## config.mk

```make
export PLATFORM = ihp-sg13g2
export DESIGN_NAME = dsp_arbiter_flat
export DESIGN_NICKNAME = d
export VERILOG_FILES = /design/src/rtl/dsp_arbiter_if.sv /design/src/rtl/dsp_arbiter.sv /design/src/flat_wrapper.sv
export SDC_FILE = /design/constraint.sdc
export NUM_CORES = 1
export LEC_CHECK = 0
export BUFFER_PORTS_ARGS = -buffer_cell sg13g2_buf_2
export CORE_MARGIN = 25
export CORE_UTILIZATION = 43
export DETAILED_ROUTE_END_ITERATION = 10
export PLACE_DENSITY = 0.83
export SKIP_CTS_REPAIR_TIMING = 1
export SYNTH_ARGS = -nofsm -noshare
export SYNTH_HDL_FRONTEND = slang
export SYNTH_SLANG_ARGS = --single-unit
```

## constraint.sdc

```tcl
create_clock -name clk -period 2.7 [get_ports clk]
set_clock_uncertainty 0.2 [all_clocks]
set_input_delay 0.54 -clock clk [delete_from_list [all_inputs] [get_ports clk]]
set_output_delay 0.54 -clock clk [all_outputs]
set_load 0.02 [all_outputs]
```

## src/rtl/dsp_arbiter_if.sv

```systemverilog
// Request, response and shared-datapath signals between dsp_arbiter and its two requesters.
interface dsp_arbiter_if #(parameter int WIDTH = 32);
  logic             req0_valid;
  logic             req0_ready;
  logic             req0_op;
  logic [WIDTH-1:0] req0_a;
  logic [WIDTH-1:0] req0_b;
  logic             req1_valid;
  logic             req1_ready;
  logic             req1_op;
  logic [WIDTH-1:0] req1_a;
  logic [WIDTH-1:0] req1_b;
  logic             rsp0_valid;
  logic             rsp0_ready;
  logic             rsp1_valid;
  logic             rsp1_ready;
  logic [WIDTH-1:0] rsp_data;
  logic             rsp_carry;
  logic [WIDTH-1:0] dsp_a;
  logic [WIDTH-1:0] dsp_b;
  logic [WIDTH-1:0] dsp_add;
  logic [WIDTH-1:0] dsp_sub;
  logic             dsp_carry;
  logic             busy;

  modport slave (
    input  req0_valid, req0_op, req0_a, req0_b,
           req1_valid, req1_op, req1_a, req1_b,
           rsp0_ready, rsp1_ready, dsp_add, dsp_sub, dsp_carry,
    output req0_ready, req1_ready, rsp0_valid, rsp1_valid,
           rsp_data, rsp_carry, dsp_a, dsp_b, busy
  );

  modport master (
    output req0_valid, req0_op, req0_a, req0_b,
           req1_valid, req1_op, req1_a, req1_b,
           rsp0_ready, rsp1_ready, dsp_add, dsp_sub, dsp_carry,
    input  req0_ready, req1_ready, rsp0_valid, rsp1_valid,
           rsp_data, rsp_carry, dsp_a, dsp_b, busy
  );
endinterface

```

## src/rtl/dsp_arbiter.sv

```systemverilog
// Two-requester arbiter sharing one external add/sub datapath; one operation in flight at a time.
module dsp_arbiter #(
  parameter int WIDTH   = 32,
  parameter int LATENCY = 1
) (
  input  logic         clk,
  input  logic         rst_n,
  dsp_arbiter_if.slave bus
);
  typedef enum logic [1:0] {IDLE, EXEC, RESP} state_e;

  state_e           state_q;
  logic             ptr_q;
  logic             id_q;
  logic             op_q;
  logic             carry_q;
  logic [WIDTH-1:0] a_q;
  logic [WIDTH-1:0] b_q;
  logic [WIDTH-1:0] data_q;
  logic [2:0]       cnt_q;

  logic grant_d;
  logic accept_d;
  logic rspDone_d;

  // Priority pointer only matters when both requesters are valid.
  always_comb begin
    grant_d = bus.req1_valid;
    if (bus.req0_valid && bus.req1_valid) grant_d = ptr_q;
  end

  assign accept_d  = (state_q == IDLE) && (bus.req0_valid || bus.req1_valid);
  assign rspDone_d = (state_q == RESP) && (id_q ? bus.rsp1_ready : bus.rsp0_ready);

  assign bus.req0_ready = accept_d && !grant_d;
  assign bus.req1_ready = accept_d && grant_d;
  assign bus.rsp0_valid = (state_q == RESP) && !id_q;
  assign bus.rsp1_valid = (state_q == RESP) && id_q;
  assign bus.rsp_data   = data_q;
  assign bus.rsp_carry  = carry_q;
  assign bus.dsp_a      = a_q;
  assign bus.dsp_b      = b_q;
  assign bus.busy       = (state_q != IDLE);

  // The counter holds LATENCY in the first EXEC cycle and reaches zero in the cycle the
  // datapath result has been valid for a full cycle, LATENCY cycles after operands settle.
  always_ff @(posedge clk) begin
    if (!rst_n) begin
      state_q <= IDLE;
      ptr_q   <= 1'b0;
      id_q    <= 1'b0;
      op_q    <= 1'b0;
      carry_q <= 1'b0;
      a_q     <= '0;
      b_q     <= '0;
      data_q  <= '0;
      cnt_q   <= 3'd0;
    end else begin
      case (state_q)
        IDLE: begin
          if (accept_d) begin
            id_q    <= grant_d;
            op_q    <= grant_d ? bus.req1_op : bus.req0_op;
            a_q     <= grant_d ? bus.req1_a : bus.req0_a;
            b_q     <= grant_d ? bus.req1_b : bus.req0_b;
            cnt_q   <= 3'(LATENCY);
            state_q <= EXEC;
          end
        end
        EXEC: begin
          if (cnt_q == 3'd0) begin
            data_q  <= op_q ? bus.dsp_sub : bus.dsp_add;
            carry_q <= op_q & bus.dsp_carry;
            state_q <= RESP;
          end else begin
            cnt_q <= cnt_q - 3'd1;
          end
        end
        RESP: begin
          if (rspDone_d) begin
            ptr_q   <= ~id_q;
            state_q <= IDLE;
          end
        end
        default: state_q <= IDLE;
      endcase
    end
  end
endmodule

```

## src/flat_wrapper.sv

```systemverilog
// flat-port wrapper written by rule: the top's interface ports become plain ports
module dsp_arbiter_flat 
#(
  parameter int WIDTH   = 32,
  parameter int LATENCY = 1
)
  (clk, rst_n, bus_req0_valid, bus_req0_op, bus_req0_a, bus_req0_b, bus_req1_valid, bus_req1_op, bus_req1_a, bus_req1_b, bus_rsp0_ready, bus_rsp1_ready, bus_dsp_add, bus_dsp_sub, bus_dsp_carry, bus_req0_ready, bus_req1_ready, bus_rsp0_valid, bus_rsp1_valid, bus_rsp_data, bus_rsp_carry, bus_dsp_a, bus_dsp_b, bus_busy);
  dsp_arbiter_if #(.WIDTH(WIDTH)) bus_i ();
  input  logic clk;
  input  logic rst_n;
  input wire logic [$bits(bus_i.req0_valid)-1:0] bus_req0_valid;
  input wire logic [$bits(bus_i.req0_op)-1:0] bus_req0_op;
  input wire logic [$bits(bus_i.req0_a)-1:0] bus_req0_a;
  input wire logic [$bits(bus_i.req0_b)-1:0] bus_req0_b;
  input wire logic [$bits(bus_i.req1_valid)-1:0] bus_req1_valid;
  input wire logic [$bits(bus_i.req1_op)-1:0] bus_req1_op;
  input wire logic [$bits(bus_i.req1_a)-1:0] bus_req1_a;
  input wire logic [$bits(bus_i.req1_b)-1:0] bus_req1_b;
  input wire logic [$bits(bus_i.rsp0_ready)-1:0] bus_rsp0_ready;
  input wire logic [$bits(bus_i.rsp1_ready)-1:0] bus_rsp1_ready;
  input wire logic [$bits(bus_i.dsp_add)-1:0] bus_dsp_add;
  input wire logic [$bits(bus_i.dsp_sub)-1:0] bus_dsp_sub;
  input wire logic [$bits(bus_i.dsp_carry)-1:0] bus_dsp_carry;
  output wire logic [$bits(bus_i.req0_ready)-1:0] bus_req0_ready;
  output wire logic [$bits(bus_i.req1_ready)-1:0] bus_req1_ready;
  output wire logic [$bits(bus_i.rsp0_valid)-1:0] bus_rsp0_valid;
  output wire logic [$bits(bus_i.rsp1_valid)-1:0] bus_rsp1_valid;
  output wire logic [$bits(bus_i.rsp_data)-1:0] bus_rsp_data;
  output wire logic [$bits(bus_i.rsp_carry)-1:0] bus_rsp_carry;
  output wire logic [$bits(bus_i.dsp_a)-1:0] bus_dsp_a;
  output wire logic [$bits(bus_i.dsp_b)-1:0] bus_dsp_b;
  output wire logic [$bits(bus_i.busy)-1:0] bus_busy;
  assign bus_i.req0_valid = bus_req0_valid;
  assign bus_i.req0_op = bus_req0_op;
  assign bus_i.req0_a = bus_req0_a;
  assign bus_i.req0_b = bus_req0_b;
  assign bus_i.req1_valid = bus_req1_valid;
  assign bus_i.req1_op = bus_req1_op;
  assign bus_i.req1_a = bus_req1_a;
  assign bus_i.req1_b = bus_req1_b;
  assign bus_i.rsp0_ready = bus_rsp0_ready;
  assign bus_i.rsp1_ready = bus_rsp1_ready;
  assign bus_i.dsp_add = bus_dsp_add;
  assign bus_i.dsp_sub = bus_dsp_sub;
  assign bus_i.dsp_carry = bus_dsp_carry;
  assign bus_req0_ready = bus_i.req0_ready;
  assign bus_req1_ready = bus_i.req1_ready;
  assign bus_rsp0_valid = bus_i.rsp0_valid;
  assign bus_rsp1_valid = bus_i.rsp1_valid;
  assign bus_rsp_data = bus_i.rsp_data;
  assign bus_rsp_carry = bus_i.rsp_carry;
  assign bus_dsp_a = bus_i.dsp_a;
  assign bus_dsp_b = bus_i.dsp_b;
  assign bus_busy = bus_i.busy;
  dsp_arbiter #(.WIDTH(WIDTH), .LATENCY(LATENCY)) u_core (.clk(clk), .rst_n(rst_n), .bus(bus_i));
endmodule
```

==> impl_metrics.py, run 1 <==
metrics = {
    "setup_path": {
        "crit_arrival_ns": 1.06,
        "reg2reg_slack_ns": 1.12,
        "reg2reg_depth": 6,
        "r2r_start": "u_core.state_q[1]",
        "worstPathRequired_ns": 1.96,
        "cp-start-kind": "input port",
        "crit_type": "input port to primary output",
        "crit_path_end_kind": "primary output",
        "path_max_fanout": 8,
        "worstReg2RegEnd": "u_core.bus.dsp_a[11]",
    },
    "synth": {
        "yosysSeqAreaShare_pct": 54.50,
        "synth_cells": 520,
        "syn_avg_cell_area_um2": 18.15,
        "syn_area_mm2": 0.009440,
        "synth-warning-count": 1,
        "synth-seq-cells": 105,
        "synth.distinct_cells": 24,
    },
    "place": {
        "placed_area_mm2": 0.01259,
        "dpl.hpwl_um": 23870,
        "port_buffers": 302,
        "gp_congestion": 0.6218,
    },
    "die": {
        "n_tap_cell": 0,
        "io_pins": 303,
        "die_w_um": 198.2,
        "die_height_um": 198.2,
        "initial_core_util_pct": 44.60,
        "core_area_mm2": 0.02117,
        "num_rows": 38,
        "die_area_mm2": 0.03927,
    },
    "run": {
        "drv_cap": 0,
    },
    "cts": {
        "cts_buffers": 17,
        "htree_num_levels": 4,
        "cts_max_path_buffers": 2,
        "cts_sinks": 105,
        "path_clk_slew_ns": 0.03,
        "clock_latency_ns": 0.29,
        "cts_tree": "built",
        "cts_root_buffer": "buf_8",
    },
    "sta": {
        "slew-limit-headroom_pct": 83.88,
        "drv_fanout": 1,
        "tightest_slew_ns": 0.4042,
        "rsz0062_at_grt": "false",
        "maxSlewViolCount": 0,
        "fmax_mhz": 556.8,
        "setup_tns_ns": 0,
        "period_share_pct": 66.52,
        "finalHoldViolCount": 0,
        "finalCriticalPeriod_ns": 1.796,
        "setup_viol": 0,
    },
    "routing": {
        "totalWireLength_um": 27770,
        "drc": 0,
        "firstDrtPassIters": 4,
        "detail-route-antenna-nets": 0,
        "vias": 4966,
        "drtIter0Drc": 227,
        "wl_per_cell_um": 28.80,
        "vias_per_cell": 5.151,
    },
    "final_layout": {
        "final_common_cell": "buf_2",
        "nets": 1160,
        "design_area_mm2": 0.01338,
        "drive_gt1_share_pct": 33.71,
        "final_core_util_pct": 63.22,
        "area_delta_synth_final_pct": 41.75,
        "layout_common_cells": "buf_2 (305), dfrbpq_1 (105), tiehi (105), nand2_1 (73), a21oi_1 (71)",
        "antennaDiodeCount": 0,
    },
    "hold_path": {
        "worstHoldPathCells": 2,
        "hold_path.class": "flip-flop to flip-flop",
        "hold_end": "u_core.bus.rsp_carry",
        "hp-start": "u_core.bus.rsp_carry",
    },
    "pwr": {
        "vdd_drop_max_mv": 8.060,
        "power.leakage_nw": 570.0,
        "power.density_mw_per_mm2": 335.9,
    },
    "global_route": {
        "antenna_found_initial": 0,
        "grt_pass1_wl_um": 39450,
        "grt.total_usage_pct": 9.100,
        "grt_pass1_vias": 5327,
        "grt_max_degree": 17,
        "overflow": 0,
    },
    "outcome": {
        "status": "finished with violations",
        "failed_checks": "max-fanout violations",
    },
}
==> layout make-up <==
cell class                 count  area (um2)
multi-input combinational    363        3478
inverter                       4       21.77
sequential                   105        5144
timing repair buffer         363        3188
tie                          105       762.0
clock inverter                 7       38.10
fill                        1117        7786
clock buffer                  17       749.3
==> Yosys cell counts <==
library cell,number,share of area [%]
buf_4,10,1.5
and2_1,3,0.29
nor3_2,1,0.17
buf_2,12,1.2
buf_1,10,0.77
o21ai_1,3,0.29
and3_1,2,0.27
nand2b_1,5,0.48
buf_8,10,2.5
tiehi,1,0.077
nand2_1,73,5.6
buf_16,5,2.4
nand3_1,2,0.19
nor3_1,34,3.3
nor2_2,1,0.12
mux2_1,32,6.2
nor2b_1,1,0.096
a22oi_1,66,7.6
inv_1,4,0.23
a21oi_1,71,6.8
a21o_1,2,0.27
dfrbpq_1,105,55
nor2_1,66,5.1
nor2b_2,1,0.13
==> report_power, final <==
part | total, W | internal, W | switching, W
clock network | 0.00134 | 0.000894 | 0.000449
registers | 0.00240 | 0.00233 | 0.0000647
logic | 0.000754 | 0.000321 | 0.000432
total | 0.00449 | 0.00355 | 0.000946
==> metrics by stage <==
stage	power, W	hold slack [ns]	std cells	setup slack [ns]
after floorplan	0.002903	0.08055	624	1.058
after global placement	0.003150	0.08452	940	0.8242
after detailed placement	0.003169	0.09226	940	0.7248
after CTS	0.004529	0.1028	964	0.8881
after global routing	0.004658	0.1232	964	0.8319
final	0.004495	0.1042	964	0.9040
==> cell families (layout without fill, tap and decap cells) <==
group	count (synthesis)	in the layout	synth area share (%)
simple gates	189	189	15.71
compound gates	142	142	14.97
flops	105	105	54.50
buf+inv	51	391	8.593
mux	32	32	6.152
other cells	1	105	0.07690
==> how the worst max path moves through the flow <==
stage,start,endpoint,depth (start not counted)
floorplan,bus_req1_valid,bus_req0_ready,4
global placement,bus_req1_valid,u_core.bus.dsp_a[19],6
detailed placement,bus_req1_valid,u_core.bus.dsp_a[11],6
CTS,bus_req1_valid,bus_req0_ready,4
global route,u_core.state_q[1],bus_req1_ready,3
finish,bus_req0_valid,bus_req1_ready,4
==> sequential cells by signal, indices dropped and copies added, names as in the netlist <==
| name | cells |
|---|---|
| u_core.bus.rsp_carry | 1 |
| u_core.cnt_q | 3 |
| u_core.bus.dsp_a | 32 |
| u_core.ptr_q | 1 |
| u_core.bus.rsp_data | 32 |
| u_core.state_q | 2 |
| u_core.bus.dsp_b | 32 |
| u_core.id_q | 1 |
| u_core.op_q | 1 |
==> critical path, cell delays in order <==
cell	delay (ns)
buf_2	0.07
nand2b_1	0.04
and3_1	0.25
buf_2	0.16
==> metal layers <==
metal   global-route usage [%]  wire (um)  vias to the layer above  part of all wire, %
Metal3                   15.35      13060                       84                   47
Metal2                   21.25      13880                     2198                   50
Metal1                       -          -                     2684                    -
Metal4                  0.4406        825                        0                  3.0
Metal5                       0          0                        -                    0
No activity file was read; power rests on OpenSTA's default activity.
==> run 2: changes to the inputs <==
--- a/config.mk
+++ b/config.mk
@@ -9,7 +9,7 @@
 export CORE_MARGIN = 25
 export CORE_UTILIZATION = 43
 export DETAILED_ROUTE_END_ITERATION = 10
-export PLACE_DENSITY = 0.83
+export PLACE_DENSITY = 0.86
 export SKIP_CTS_REPAIR_TIMING = 1
 export SYNTH_ARGS = -nofsm -noshare
 export SYNTH_HDL_FRONTEND = slang
==> constraint.sdc (replaced) <==
create_clock -name clk -period 1.5 [get_ports clk]
set_clock_uncertainty 0.2 [all_clocks]
set_input_delay 0.3 -clock clk [delete_from_list [all_inputs] [get_ports clk]]
set_output_delay 0.3 -clock clk [all_outputs]
set_load 0.02 [all_outputs]
==> run 2 against run 1 <==
  * The run still ends with max-fanout violations unresolved
  * Non-clock buffer count up 90
  * Sequential cell count unchanged
  * Combinational power up 120%
  * Final cell count up 9.3%
  * Register-to-register slack worse by 1.1 ns
  * Largest power group unchanged
  * Highest routed layer is now Metal5
==> impl_metrics.py, run 2 (synthesized netlist as in run 1, its figures left out) <==
metrics = {
    "setup_path": {
        "worstPathRequired_ns": 1.46,
        "critPathTopFamily": "buffers and inverters",
        "cp_slowest_cell": "dfrbpq_2",
        "cpMostUsedCell": "buf_1",
        "crit_path_end_kind": "flip-flop",
        "crit_buf_inv": 3,
        "cp-start-kind": "flip-flop",
        "path_max_fanout": 8,
        "crit_arrival_ns": 1.40,
        "crit_type": "flip-flop to flip-flop",
        "critPathMaxStageDelay_ns": 0.20,
        "path_cells": "nor2_2 > and3_2 > buf_1 > buf_4 > buf_1 > a22oi_1 > a21oi_1",
    },
    "routing": {
        "firstDrtPassIters": 5,
        "wl_per_cell_um": 30.65,
        "vias": 5773,
        "detail-route-antenna-nets": 0,
        "vias_per_cell": 5.477,
        "drtIter0Drc": 473,
        "drc": 0,
        "totalWireLength_um": 32310,
    },
    "sta": {
        "fmax_mhz": 690.9,
        "setup_ws_ns": 0.05257,
        "period_share_pct": 96.50,
        "drv_fanout": 1,
        "finalCriticalPeriod_ns": 1.447,
        "tightest_slew_ns": 0.2667,
        "setup_tns_ns": 0,
        "finalHoldViolCount": 0,
        "setup_viol": 0,
        "slew-limit-headroom_pct": 89.37,
        "maxSlewViolCount": 0,
    },
    "outcome": {
        "failed_checks": "max-fanout violations",
        "status": "finished with violations",
    },
    "place": {
        "port_buffers": 302,
        "pre_cts_slack_ns": -0.09159,
        "dpl.hpwl_um": 24260,
        "gp_congestion": 0.6248,
    },
    "final_layout": {
        "area_delta_synth_final_pct": 58.79,
        "drive_gt1_share_pct": 34.16,
        "nets": 1250,
        "final_common_cell": "buf_2",
        "antennaDiodeCount": 0,
        "layout_common_cells": "buf_2 (312), tiehi (105), dfrbpq_1 (102), nand2_1 (73), a21oi_1 (71)",
    },
    "die": {
        "num_rows": 38,
        "die_area_mm2": 0.03927,
        "n_tap_cell": 0,
        "die_height_um": 198.2,
        "initial_core_util_pct": 44.60,
        "die_w_um": 198.2,
        "io_pins": 303,
        "core_area_mm2": 0.02117,
    },
    "cts": {
        "cts_buffers": 17,
        "cts_max_path_buffers": 2,
        "path_clk_slew_ns": 0.03,
        "cts_tree": "built",
        "cts_root_buffer": "buf_8",
        "clock_latency_ns": 0.29,
        "htree_num_levels": 4,
        "cts_sinks": 105,
    },
    "global_route": {
        "antenna_found_initial": 0,
        "grt.total_usage_pct": 9.242,
        "grt_pass1_wl_um": 40000,
        "grt_pass1_vias": 5303,
        "grt_max_degree": 17,
        "overflow": 0,
    },
    "pwr": {
        "vdd_drop_max_mv": 10.58,
        "power.density_mw_per_mm2": 561.4,
        "power.leakage_nw": 522.4,
    },
    "run": {
        "drv_cap": 0,
    },
    "hold_path": {
        "hold_path.class": "input port to flip-flop",
    },
}
[run 2: cell count changes in the layout (fill, tap and decap cells not counted)]
cell           previous run  this run
and3_2                    0         2
buf_8                     1        20
dfrbpq_2                  0         3
buf_2                   305       312
buf_4                     0         4
buf_1                    58        52
dlygate4sd3_1             0        66
dfrbpq_1                105       102
and3_1                    2         0
[run 2: final cells by class]
type | count | area (um2)
fillers | 932 | 6176
flip-flops and latches | 105 | 5149
repair buffers | 453 | 4792
multi-input cells | 363 | 3478
tie cells | 105 | 762.0
clock buffers | 17 | 749.3
clock inverters | 7 | 38.10
inverters | 4 | 21.77
[run 2: metrics by stage]
stage | cells | hold WS, ns | instance area [um2] | utilization (%) | power, W
finish | 1054 | 0.01342 | 14990 | 70.82 | 0.008416
global route | 1054 | 0.008603 | 14990 | 70.82 | 0.008697
floorplan | 624 | 0.08055 | 10200 | - | 0.005226
CTS | 984 | -0.05303 | 13840 | 65.38 | 0.008278
global placement | 958 | 0.08482 | 13040 | 61.59 | 0.005788
detailed placement | 960 | 0.09615 | 13050 | 61.66 | 0.005834
[run 2: worst reg2reg max path, stage by stage (launching register included)]
cell	delay [ns]
dfrbpq_2	0.20
nor2_2	0.10
and3_2	0.18
buf_1	0.13
buf_4	0.15
buf_1	0.14
a22oi_1	0.11
a21oi_1	0.11
[run 2: where the power goes]
part           internal, W  switching [W]
logic             0.000793       0.000864
registers          0.00420       0.000120
clock network      0.00161       0.000827
total              0.00660        0.00181
[run 2: metal layers]
metal   GRT usage (%)  wire length, um  up-vias
Metal5              0               12        -
Metal4              0             1691        4
Metal3          16.24            14810      257
Metal2          21.20            15800     2644
Metal1              -                -     2868
[run 2: final timing paths]
check | start | end | slack [ns] | depth (start not counted)
max | u_core.state_q[0] | u_core.bus.dsp_a[14] | 0.05 | 7
min | bus_req0_a[28] | u_core.bus.dsp_a[28] | 0.01 | 3
max reg2reg | u_core.state_q[0] | u_core.bus.dsp_a[14] | 0.05 | 7
min reg2reg | u_core.bus.rsp_carry | u_core.bus.rsp_carry | 0.10 | 2
